## src/rtl/burst_ram_arbiter_if.sv

```systemverilog
// Bundle of the two cache-client ports and the burst RAM controller port.
// The arbiter uses the slave view; clients and RAM model use the master view.
interface burst_ram_arbiter_if #(
    parameter int AW = 21
);
    logic          c0_req;
    logic          c0_cmd;
    logic [AW-1:0] c0_addr;
    logic [63:0]   c0_wr_data;
    logic          c0_gnt;
    logic [63:0]   c0_rd_data;
    logic          c0_rd_data_valid;
    logic          c0_done;

    logic          c1_req;
    logic          c1_cmd;
    logic [AW-1:0] c1_addr;
    logic [63:0]   c1_wr_data;
    logic          c1_gnt;
    logic [63:0]   c1_rd_data;
    logic          c1_rd_data_valid;
    logic          c1_done;

    logic          br_cmd;
    logic          br_cmd_en;
    logic [AW-1:0] br_addr;
    logic [63:0]   br_wr_data;
    logic [7:0]    br_data_mask;
    logic [63:0]   br_rd_data;
    logic          br_rd_data_valid;

    modport slave (
        input  c0_req, c0_cmd, c0_addr, c0_wr_data,
        input  c1_req, c1_cmd, c1_addr, c1_wr_data,
        input  br_rd_data, br_rd_data_valid,
        output c0_gnt, c0_rd_data, c0_rd_data_valid, c0_done,
        output c1_gnt, c1_rd_data, c1_rd_data_valid, c1_done,
        output br_cmd, br_cmd_en, br_addr, br_wr_data, br_data_mask
    );

    modport master (
        output c0_req, c0_cmd, c0_addr, c0_wr_data,
        output c1_req, c1_cmd, c1_addr, c1_wr_data,
        output br_rd_data, br_rd_data_valid,
        input  c0_gnt, c0_rd_data, c0_rd_data_valid, c0_done,
        input  c1_gnt, c1_rd_data, c1_rd_data_valid, c1_done,
        input  br_cmd, br_cmd_en, br_addr, br_wr_data, br_data_mask
    );
endinterface

```

## src/rtl/burst_ram_arbiter.sv

```systemverilog
// Round-robin arbiter sharing one burst RAM controller port between two cache clients,
// one whole burst at a time, with a global minimum spacing between commands.
module burst_ram_arbiter #(
    parameter int RAM_DEPTH_BITWIDTH     = 21,
    parameter int COMMAND_DELAY_INTERVAL = 13,
    parameter int BURST_BEATS            = 4
) (
    input logic                 clk,
    input logic                 rst,
    burst_ram_arbiter_if.slave  bus
);
    localparam logic [5:0] DLY_INIT  = 6'(COMMAND_DELAY_INTERVAL);
    localparam logic [2:0] BEAT_LAST = 3'(BURST_BEATS - 1);

    typedef enum logic [1:0] {IDLE, WRITE, READ} state_e;

    state_e                        state_q, state_d;
    logic                          owner_q, owner_d;
    logic                          last_owner_q, last_owner_d;
    logic [5:0]                    dly_cnt_q, dly_cnt_d;
    logic [2:0]                    beat_q, beat_d;
    logic                          br_cmd_en_q, br_cmd_en_d;
    logic                          br_cmd_q, br_cmd_d;
    logic [RAM_DEPTH_BITWIDTH-1:0] br_addr_q, br_addr_d;
    logic [1:0]                    gnt_q, gnt_d;
    logic [1:0]                    done_q, done_d;

    logic [1:0] req;
    logic       sel;

    assign req = {bus.c1_req, bus.c0_req};
    // Both requesting: the client that did not win last time gets the burst.
    assign sel = (req == 2'b11) ? ~last_owner_q : req[1];

    always_comb begin
        state_d      = state_q;
        owner_d      = owner_q;
        last_owner_d = last_owner_q;
        dly_cnt_d    = (dly_cnt_q != 6'd0) ? dly_cnt_q - 6'd1 : 6'd0;
        beat_d       = beat_q;
        br_cmd_en_d  = 1'b0;
        br_cmd_d     = br_cmd_q;
        br_addr_d    = br_addr_q;
        gnt_d        = 2'b00;
        done_d       = 2'b00;
        case (state_q)
            IDLE: begin
                if (dly_cnt_q == 6'd0 && req != 2'b00) begin
                    br_cmd_en_d  = 1'b1;
                    br_cmd_d     = sel ? bus.c1_cmd : bus.c0_cmd;
                    br_addr_d    = sel ? bus.c1_addr : bus.c0_addr;
                    gnt_d[sel]   = 1'b1;
                    owner_d      = sel;
                    last_owner_d = sel;
                    dly_cnt_d    = DLY_INIT;
                    beat_d       = 3'd0;
                    state_d      = (sel ? bus.c1_cmd : bus.c0_cmd) ? WRITE : READ;
                end
            end
            WRITE: begin
                beat_d = beat_q + 3'd1;
                if (beat_q == BEAT_LAST) begin
                    done_d[owner_q] = 1'b1;
                    state_d         = IDLE;
                end
            end
            READ: begin
                if (bus.br_rd_data_valid) begin
                    beat_d = beat_q + 3'd1;
                    if (beat_q == BEAT_LAST) begin
                        done_d[owner_q] = 1'b1;
                        state_d         = IDLE;
                    end
                end
            end
            default: state_d = IDLE;
        endcase
    end

    always_ff @(posedge clk) begin
        if (rst) begin
            state_q      <= IDLE;
            owner_q      <= 1'b0;
            last_owner_q <= 1'b1;
            dly_cnt_q    <= 6'd0;
            beat_q       <= 3'd0;
            br_cmd_en_q  <= 1'b0;
            br_cmd_q     <= 1'b0;
            br_addr_q    <= '0;
            gnt_q        <= 2'b00;
            done_q       <= 2'b00;
        end else begin
            state_q      <= state_d;
            owner_q      <= owner_d;
            last_owner_q <= last_owner_d;
            dly_cnt_q    <= dly_cnt_d;
            beat_q       <= beat_d;
            br_cmd_en_q  <= br_cmd_en_d;
            br_cmd_q     <= br_cmd_d;
            br_addr_q    <= br_addr_d;
            gnt_q        <= gnt_d;
            done_q       <= done_d;
        end
    end

    assign bus.br_cmd_en    = br_cmd_en_q;
    assign bus.br_cmd       = br_cmd_q;
    assign bus.br_addr      = br_addr_q;
    assign bus.br_data_mask = 8'h00;
    // Write beats flow straight from the owner; the RAM samples them in T..T+BURST_BEATS-1.
    assign bus.br_wr_data   = (state_q != WRITE) ? 64'd0 :
                              (owner_q ? bus.c1_wr_data : bus.c0_wr_data);

    assign bus.c0_gnt  = gnt_q[0];
    assign bus.c1_gnt  = gnt_q[1];
    assign bus.c0_done = done_q[0];
    assign bus.c1_done = done_q[1];

    assign bus.c0_rd_data       = bus.br_rd_data;
    assign bus.c1_rd_data       = bus.br_rd_data;
    assign bus.c0_rd_data_valid = bus.br_rd_data_valid && (state_q == READ) && !owner_q;
    assign bus.c1_rd_data_valid = bus.br_rd_data_valid && (state_q == READ) &&  owner_q;
endmodule

```

## src/flat_wrapper.sv

```systemverilog
// flat-port wrapper written by rule: the top's interface ports become plain ports
module burst_ram_arbiter_flat 
#(
    parameter int RAM_DEPTH_BITWIDTH     = 21,
    parameter int COMMAND_DELAY_INTERVAL = 13,
    parameter int BURST_BEATS            = 4
)
  (clk, rst, bus_c0_req, bus_c0_cmd, bus_c0_addr, bus_c0_wr_data, bus_c1_req, bus_c1_cmd, bus_c1_addr, bus_c1_wr_data, bus_br_rd_data, bus_br_rd_data_valid, bus_c0_gnt, bus_c0_rd_data, bus_c0_rd_data_valid, bus_c0_done, bus_c1_gnt, bus_c1_rd_data, bus_c1_rd_data_valid, bus_c1_done, bus_br_cmd, bus_br_cmd_en, bus_br_addr, bus_br_wr_data, bus_br_data_mask);
  burst_ram_arbiter_if #(.AW(21)) bus_i ();
  input logic clk;
  input logic rst;
  input wire logic [$bits(bus_i.c0_req)-1:0] bus_c0_req;
  input wire logic [$bits(bus_i.c0_cmd)-1:0] bus_c0_cmd;
  input wire logic [$bits(bus_i.c0_addr)-1:0] bus_c0_addr;
  input wire logic [$bits(bus_i.c0_wr_data)-1:0] bus_c0_wr_data;
  input wire logic [$bits(bus_i.c1_req)-1:0] bus_c1_req;
  input wire logic [$bits(bus_i.c1_cmd)-1:0] bus_c1_cmd;
  input wire logic [$bits(bus_i.c1_addr)-1:0] bus_c1_addr;
  input wire logic [$bits(bus_i.c1_wr_data)-1:0] bus_c1_wr_data;
  input wire logic [$bits(bus_i.br_rd_data)-1:0] bus_br_rd_data;
  input wire logic [$bits(bus_i.br_rd_data_valid)-1:0] bus_br_rd_data_valid;
  output wire logic [$bits(bus_i.c0_gnt)-1:0] bus_c0_gnt;
  output wire logic [$bits(bus_i.c0_rd_data)-1:0] bus_c0_rd_data;
  output wire logic [$bits(bus_i.c0_rd_data_valid)-1:0] bus_c0_rd_data_valid;
  output wire logic [$bits(bus_i.c0_done)-1:0] bus_c0_done;
  output wire logic [$bits(bus_i.c1_gnt)-1:0] bus_c1_gnt;
  output wire logic [$bits(bus_i.c1_rd_data)-1:0] bus_c1_rd_data;
  output wire logic [$bits(bus_i.c1_rd_data_valid)-1:0] bus_c1_rd_data_valid;
  output wire logic [$bits(bus_i.c1_done)-1:0] bus_c1_done;
  output wire logic [$bits(bus_i.br_cmd)-1:0] bus_br_cmd;
  output wire logic [$bits(bus_i.br_cmd_en)-1:0] bus_br_cmd_en;
  output wire logic [$bits(bus_i.br_addr)-1:0] bus_br_addr;
  output wire logic [$bits(bus_i.br_wr_data)-1:0] bus_br_wr_data;
  output wire logic [$bits(bus_i.br_data_mask)-1:0] bus_br_data_mask;
  assign bus_i.c0_req = bus_c0_req;
  assign bus_i.c0_cmd = bus_c0_cmd;
  assign bus_i.c0_addr = bus_c0_addr;
  assign bus_i.c0_wr_data = bus_c0_wr_data;
  assign bus_i.c1_req = bus_c1_req;
  assign bus_i.c1_cmd = bus_c1_cmd;
  assign bus_i.c1_addr = bus_c1_addr;
  assign bus_i.c1_wr_data = bus_c1_wr_data;
  assign bus_i.br_rd_data = bus_br_rd_data;
  assign bus_i.br_rd_data_valid = bus_br_rd_data_valid;
  assign bus_c0_gnt = bus_i.c0_gnt;
  assign bus_c0_rd_data = bus_i.c0_rd_data;
  assign bus_c0_rd_data_valid = bus_i.c0_rd_data_valid;
  assign bus_c0_done = bus_i.c0_done;
  assign bus_c1_gnt = bus_i.c1_gnt;
  assign bus_c1_rd_data = bus_i.c1_rd_data;
  assign bus_c1_rd_data_valid = bus_i.c1_rd_data_valid;
  assign bus_c1_done = bus_i.c1_done;
  assign bus_br_cmd = bus_i.br_cmd;
  assign bus_br_cmd_en = bus_i.br_cmd_en;
  assign bus_br_addr = bus_i.br_addr;
  assign bus_br_wr_data = bus_i.br_wr_data;
  assign bus_br_data_mask = bus_i.br_data_mask;
  burst_ram_arbiter #(.RAM_DEPTH_BITWIDTH(RAM_DEPTH_BITWIDTH), .COMMAND_DELAY_INTERVAL(COMMAND_DELAY_INTERVAL), .BURST_BEATS(BURST_BEATS)) u_core (.clk(clk), .rst(rst), .bus(bus_i));
endmodule
```

## config.mk

```make
export PLATFORM = asap7
export DESIGN_NAME = burst_ram_arbiter_flat
export DESIGN_NICKNAME = d
export VERILOG_FILES = /design/src/rtl/burst_ram_arbiter_if.sv /design/src/rtl/burst_ram_arbiter.sv /design/src/flat_wrapper.sv
export SDC_FILE = /design/constraint.sdc
export NUM_CORES = 1
export LEC_CHECK = 0
export ABC_CLOCK_PERIOD_IN_PS = 590
export BUFFER_PORTS_ARGS = -buffer_cell BUFx4_ASAP7_75t_R
export CORE_AREA = 1 1 15.2 15.4
export CORNER = WC
export DETAILED_ROUTE_END_ITERATION = 10
export DIE_AREA = 0 0 16.2 16.4
export PLACE_DENSITY_LB_ADDON = 0.15
export SLEW_MARGIN = 15
export SYNTH_ARGS = -nofsm -noshare
export SYNTH_HDL_FRONTEND = slang
export SYNTH_SLANG_ARGS = --single-unit
```

## constraint.sdc

```tcl
# times in ps, capacitances in fF
create_clock -name clk -period 590 [get_ports clk]
set_clock_uncertainty 20 [all_clocks]
set_input_delay 118 -clock clk [delete_from_list [all_inputs] [get_ports clk]]
set_output_delay 118 -clock clk [all_outputs]
set_load 2 [all_outputs]
```

; ---- Yosys cells after proc, flatten, opt, wreduce, memory -nomap -nowiden
; Index checks and enable logic that the tools add are counted.
[totals]
in_bits = 241
register_bits = 40
word_cells = 67
[op_classes]
order_cmp = 4
reduce_logical = 17
bitwise = 3
muxes = 24
eq_ne = 7
n_addsub = 2
[op_table]
columns = operator, n
row1 = $mux W64, 2
row2 = $mux W21, 1
row3 = $mux W6, 3
row4 = $mux W2, 6
row5 = $pmux W3 S3, 1
row6 = $logic_and A1 B1 Y1, 6
row7 = $logic_not A6 Y1, 1
row8 = $mux W3, 2
row9 = $pmux W2 S3, 1
row10 = $reduce_bool A6 Y1, 1
row11 = $sub A6 B1 Y6 const B, 1
row12 = $mux W1, 5
row13 = $eq A2 B2 Y1 const B, 2
row14 = $lt A1 B2 Y1 const B, 2
row15 = $ne A2 B1 Y1 const B, 2
row16 = $pmux W2 S2, 1
row17 = $reduce_and A2 Y1, 2
row18 = $add A3 B1 Y3 const B, 1
row19 = $eq A3 B2 Y1 const B, 1
row20 = $not A1 Y1, 3
row21 = $reduce_and A3 Y1, 1
row22 = $reduce_bool A3 Y1, 1
row23 = $reduce_or A3 Y1, 1
row24 = $demux W1 S1, 2
row25 = 7 further kinds, 8

; ---- Longest topological paths before layout
; Gate-level depths: netlist (run 1).
[depth]
word_depth = 7
depth_mapped = 6

; ---- Least setup slack after synthesis (run 1)
; Ideal clock, no wire load.
[synth_timing]
path_kind = reg2out
from = register u_core.state_q[0]
to = output port bus_br_wr_data[13]
arrival_ps = 302.4
path_stages_with_launch = 6
slack_ps = 149.6
cell_sequence = DFFHQNx1 -> INVx1 -> AND2x2 -> BUFx2 -> BUFx2 -> AND2x2
[synth_between]
elab_chain_len = 2
[synth_rtl]
columns = item, line_no
row1 = from (decl), burst_ram_arbiter.sv:17  ; state_e state_q, state_d;
row2 = from (signal assigned), burst_ram_arbiter.sv:93  ; state_q <= state_d;
row3 = $ne A2 B1 Y1, burst_ram_arbiter.sv:111  ; assign bus.br_wr_data = (state_q != WRITE) ? 64'd0 :
row4 = $mux W64, burst_ram_arbiter.sv:111
row5 = to (decl), flat_wrapper.sv:33  ; output wire logic [$bits(bus_i.br_wr_data)-1:0] bus_br_wr_data;
; No other way between the ends.

; ---- Worst setup path after layout (run 1)
[layout_timing]
from = register u_core.state_q[0]
to = output port bus_br_wr_data[59]
; Same word-level chain as after synthesis.

==> results.toml, run 1 <==
[timing]
tns_ps = 0
fin_crit_sh_pct = 96.5
worst_pin_slew_ps = 167
rsz0062_at_grt = "no"
fmax_mhz = 1760
slew_viol_final = 0
hold_viol_final = 0
setup_viol_count_final = 0
timing.slew.headroom_pct = 47.7
period_needed_ps = 569

[hold_path]
hold_end = "u_core.dly_cnt_q[4]$_SDFF_PP0_"
hold_start = "rst"
holdPathStages = 2
min_path_type = "primary input to flip-flop"

[synth]
ys_async_sr_fraction_pct = 0
synth_seq_area_share_pct = 21.0
netlist_area_um2 = 55.4
yosys_warnings = 1
avgSynthCellArea_um2 = 0.0995
synth_flop_cell = "DFFHQNx1"
yosys_register_bits = 40
syn_inst = 557
post-synth-top-count-cell = "BUFx2"
ys_types = 29
synth_commonest_cells = "164 x BUFx2, 154 x AND2x2, 92 x AO21x1"
yosysTopAreaCellShare_pct = 24.3
synth_top_area_cell = "AND2x2"
synth_area_leaders = "AND2x2 24%, BUFx2 22%, DFFHQNx1 21%"

[detailed_routing]
drc = 0
drt-initial-drc-count = 66
vias = 4836
vias_per_cell = 6.12
drtAntennaViolNets = 0
dr.pass1.iters = 4
wire_per_inst_um = 2.32
wl_um = 1830

[placed_design]
hpwlAfterDp_um = 1530
place_inst = 778
io_buffer_count = 269
place_congestion = 0.578

[critical_path]
start_kind = "flip-flop"
crit_buf_inv = 3
cp.arrival_ps = 431
timing.rr.start = "u_core.dly_cnt_q[3]$_SDFF_PP0_"
end_kind = "output port"
r2r-end = "u_core.bus.br_addr[9]$_SDFFE_PP0P_"
path_class = "flip-flop to output port"
max_stage_delay_ps = 109
worstPathCellList = "INVx1, AND2x2, BUFx4f, AND2x2, BUFx4"
reg2regPathDepth = 6
r2r_slack_ps = 117
critPathRequiredTime_ps = 452
path_max_fanout = 32
path_delay_family = "buffers and inverters"
crit_slowest_cell = "DFFHQNx1"
cp_common_cell = "AND2x2"

[floorplanning]
rows = 53
core_area_um2 = 202
die_y_um = 16.4
start_util_pct = 27.4
die_x_um = 16.2
die_area_um2 = 266
ios = 470

[cts]
clockBufferDepth = 2
htreeDepth = 2
cts_tree = "built"
numCtsBuffers = 5
clkSinkCount = 40
root_buffer = "BUFx4"
worstSkewPairLatency_ps = 81
cts-hold-fix-buffers = 0
clk_pin_slew_worst_paths_ps = 36

[pwr]
p_leak_nw = 1270
peakVddDrop_mv = 1.59
cellPowerDensity_nw_per_um2 = 5020

[run_status]
status = "finished, final reports clean"

[global_route]
top_usage_layer = "M2"
use_m2_pct = 16.3
grt_use_total_pct = 7.82
grt_pass1_vias = 4714
grt_max_degree = 37
grt_pass1_wl_um = 2600
use_m3_pct = 12.3
grtUsagem4_pct = 4.84
overflow = 0

[finish]
areaGrowthSynthToFinish_pct = 37.5
finalNonFillerCells = 790
fillCellCount = 979
antenna_cells = 0
drive_gt1_share_pct = 69.7
final_util_pct = 37.6
nNetsFinal = 924

[run]
cap_viol_max_count = 0
flip-flops by register name, summed over array words and instances (netlist names):
signal and count:
u_core.bus.br_cmd_en 1, u_core.gnt_q 2, u_core.owner_q 1, u_core.bus.br_addr 21, u_core.last_owner_q 1, u_core.beat_q 3
u_core.done_q 2, u_core.state_q 2, u_core.bus.br_cmd 1, u_core.dly_cnt_q 6
per-layer routing:
layer | vias to the layer above | share of wire [%] | wire [um]
M1 | 1886 | - | -
M2 | 2237 | 35 | 640
M3 | 366 | 35 | 637
M4 | 205 | 16 | 292
M5 | 136 | 9.0 | 165
M6 | 6 | 5.0 | 92
M7 | - | 0 | 0
kinds of logic (layout without fill, tap and decap cells):
| logic type | count (synthesis) | in the layout | synth area share, % |
|---|---|---|---|
| compound gates | 131 | 131 | 24.1 |
| flops | 40 | 40 | 21.0 |
| other cells | 1 | 8 | 0.0789 |
| xor+xnor | 2 | 2 | 0.579 |
| buf+inv | 204 | 324 | 25.2 |
| simple gates | 179 | 179 | 28.9 |
worst reg2reg max path: stages (launching register included):
cell      delay (ps)
DFFHQNx1         101
AND5x2            73
OA211x2           52
NAND3x1           23
NOR2x1            19
BUFx2             92
AO22x2            72
power by group:
part | total [mW] | switching [mW] | internal (mW)
sequential | 0.104 | 0.0105 | 0.0938
clock | 0.0496 | 0.0206 | 0.0289
combinational | 0.229 | 0.0927 | 0.135
per-stage QoR:
step                area (um^2)  setup WS (ps)  total power, mW  hold slack [ps]
floorplan                  55.7            150            0.277             60.2
global placement           74.6           91.9            0.335             62.6
detailed placement         74.6           81.5            0.336             63.1
CTS                        75.8           13.0            0.385             52.6
global route               76.2           3.70            0.398             51.8
finish                     76.2           20.9            0.383             55.4
what timing repair did:
item / 4_1_cts / 5_1_grt
setup buffers: 1 / 1
setup endpoints to repair: 31 / 3
gates resized for setup: 1 / 2
cell type report:
type	count	area, um^2	area share [%]
repair buffers	280	28.6	37.5
multi-input cells	312	29.7	39.0
clock buffers	8	1.14	1.49
tie cells	8	0.350	0.459
inverters	36	1.60	2.10
well taps	106	3.09	4.06
flip-flops and latches	40	11.7	15.3
how the worst max path moves through the flow:
| stage | depth (start not counted) | startpoint | to | slack (ps) |
|---|---|---|---|---|
| finish | 5 | u_core.state_q[0]$_SDFFE_PP0P_ | bus_br_wr_data[59] | 21 |
| global route | 5 | u_core.owner_q$_SDFFE_PP0P_ | bus_br_wr_data[58] | 4 |
| CTS | 5 | u_core.state_q[0]$_SDFFE_PP0P_ | bus_br_wr_data[59] | 13 |
| detailed placement | 5 | u_core.state_q[0]$_SDFFE_PP0P_ | bus_br_wr_data[59] | 82 |
| global placement | 5 | u_core.state_q[0]$_SDFFE_PP0P_ | bus_br_wr_data[59] | 92 |
| floorplan | 5 | u_core.state_q[0]$_SDFFE_PP0P_ | bus_br_wr_data[13] | 150 |
layout by cell type (no fill, tap or decap), drive strengths merged:
master,n
OR2,1
XNOR2,2
AND3,4
NAND3,1
OA211,2
AO21,92
AND5,1
NOR2,10
AO22,23
OR3,3
AOI22,2
OA22,3
DFFHQN,40
AND4,1
TIELO,8
BUF,288
OR4,1
NAND2,3
OA21,3
OAI21,3
AOI21,2
INV,36
AOI211,1
AND2,154
Power figures use the tool's default switching activity.
==> run 2: changes to the inputs <==
--- a/config.mk
+++ b/config.mk
@@ -7,11 +7,11 @@
 export LEC_CHECK = 0
 export ABC_CLOCK_PERIOD_IN_PS = 590
 export BUFFER_PORTS_ARGS = -buffer_cell BUFx4_ASAP7_75t_R
-export CORE_AREA = 1 1 15.2 15.4
+export CORE_AREA = 1 1 15 15.2
 export CORNER = WC
 export DETAILED_ROUTE_END_ITERATION = 10
-export DIE_AREA = 0 0 16.2 16.4
-export PLACE_DENSITY_LB_ADDON = 0.15
+export DIE_AREA = 0 0 16 16.2
+export PLACE_DENSITY = 0.73
 export SLEW_MARGIN = 15
 export SYNTH_ARGS = -nofsm -noshare
 export SYNTH_HDL_FRONTEND = slang
==> run 2 against run 1 <==
Net effect:
- final area down 0.19%
- critical path depth did not move
- hold slack gained 0.41 ps
- clock power barely moved
- critical path type unchanged
- critical endpoint is now bus_br_wr_data[62]
==> results.toml, run 2 (same netlist as run 1, synthesis figures left out) <==
[run_status]
status = "finished, final reports clean"

[critical_path]
crit_slowest_cell = "DFFHQNx2"
cp_common_cell = "AND2x2"
r2r-end = "u_core.bus.br_addr[5]$_SDFFE_PP0P_"
cp.arrival_ps = 429
critPathRequiredTime_ps = 452
startpoint = "u_core.owner_q$_SDFFE_PP0P_"
path_class = "flip-flop to output port"
timing.rr.start = "u_core.dly_cnt_q[3]$_SDFF_PP0_"
path_max_fanout = 35
r2r_slack_ps = 149
max_stage_delay_ps = 109
end_kind = "output port"
reg2regPathDepth = 5
worstPathCellList = "BUFx3, AND2x2, AO21x1, AND2x2, BUFx4"
start_kind = "flip-flop"

[timing]
setup_viol_count_final = 0
fmax_mhz = 1760
timing.slew.headroom_pct = 54.4
tns_ps = 0
worst_pin_slew_ps = 146
slew_viol_final = 0
rsz0062_at_grt = "no"
hold_viol_final = 0
fin_crit_sh_pct = 96.2
layout_setup_ws_ps = 22.7
holdWs_ps = 55.8
period_needed_ps = 567

[global_route]
grt_pass1_wl_um = 2500
overflow = 0
grt_max_degree = 63
grt_use_total_pct = 7.51
grt_pass1_vias = 4611

[detailed_routing]
wire_per_inst_um = 2.12
drt-initial-drc-count = 36
drtAntennaViolNets = 0
vias = 4731
vias_per_cell = 6.02
route.m4.wl_um = 242
wl_um = 1660
drt-m2-wl_um = 646
wl_m3_um = 543
drc = 0
dr.pass1.iters = 2

[floorplanning]
die_x_um = 16
ios = 470
die_area_um2 = 259
die_y_um = 16.2
start_util_pct = 28.3
core_area_um2 = 196
rows = 52

[cts]
cts-hold-fix-buffers = 0
cts_tree = "built"
postCtsResizedCells = 0
cts_setup_buffers = 0
clkSinkCount = 40
worstSkewPairLatency_ps = 81
numCtsBuffers = 5
htreeDepth = 2
clockBufferDepth = 2
root_buffer = "BUFx4"
clk_pin_slew_worst_paths_ps = 36

[finish]
antenna_cells = 0
nNetsFinal = 922
regArea_um2 = 11.7
fillCellCount = 923
largest_reg_flops = 21
areaGrowthSynthToFinish_pct = 37.2
most-common-layout-cells = "274 x BUFx4, 153 x AND2x2, 92 x AO21x1"
multi_input_area_um2 = 29.8
final_common_cell = "BUFx4"
drive_gt1_share_pct = 69.6

[placed_design]
io_buffer_count = 269
hpwlAfterDp_um = 1390
pre_cts_ws_ps = 98.5
place_congestion = 0.527

[pwr]
finalPower_mw = 0.381
power_frac_comb_pct = 59.7
p_leak_nw = 1270
swShare_pct = 32.1
pwr-share-clk_pct = 13.0
peakVddDrop_mv = 1.72
p_int_mw = 0.257
cellPowerDensity_nw_per_um2 = 5010
p_sw_mw = 0.122
sequentialPowerShare_pct = 27.4

[hold_path]
hold_end = "u_core.dly_cnt_q[4]$_SDFF_PP0_"
min_path_type = "primary input to flip-flop"
hold_start = "rst"
holdPathStages = 2

[run]
cap_viol_max_count = 0
## run 2: worst max-delay path by stage
| stage | endpoint | slack, ps | depth (start not counted) |
|---|---|---|---|
| after global routing | bus_br_wr_data[58] | 2 | 5 |
| after floorplan | bus_br_wr_data[13] | 150 | 5 |
| after CTS | bus_br_wr_data[29] | 3 | 5 |
| after global placement | bus_br_wr_data[41] | 101 | 5 |
| final | bus_br_wr_data[62] | 23 | 5 |
| after detailed placement | bus_br_wr_data[29] | 99 | 5 |
## run 2: per-stage QoR
stage | std cells | utilization [%] | instance area, um^2
3_5_place_dp | 776 | 38.1 | 74.6
6_report | 786 | 38.9 | 76.0
4_1_cts | 784 | 38.7 | 75.7
5_1_grt | 786 | 38.9 | 76.0
3_3_place_gp | 776 | 38.1 | 74.6
2_1_floorplan | 564 | - | 55.7
## run 2: final cells by class
cell class / count / share of cell area, %
well taps: 104 / 3.99
repair buffers: 278 / 37.4
tie cells: 8 / 0.460
inverters: 36 / 2.11
clock buffers: 8 / 1.50
flip-flops and latches: 40 / 15.4
multi-input cells: 312 / 39.2
## run 2: power groups by stage
stage	combinational, mW	clock [mW]	sequential, mW
global route	0.239	0.0522	0.105
finish	0.227	0.0494	0.104
global placement	0.227	0	0.107
detailed placement	0.228	0	0.107
floorplan	0.172	0	0.105
CTS	0.228	0.0506	0.104
## run 2: critical path: cells and delay by family (launching register included)
| family | cells | cell delay, ps |
|---|---|---|
| DFF | 1 | 109 |
| AOI/OAI and AO/OA | 1 | 35 |
| and+or+nand+nor | 2 | 84 |
| buffers and inverters | 2 | 114 |
## run 2: routing by layer
metal	up-vias	GRT usage, %	share of wire [%]
M6	4	3.55	4.8
M7	-	0	0
M4	189	4.80	15
M1	1882	-	-
M3	356	10.7	33
M5	136	3.02	9.1
M2	2164	17.0	39
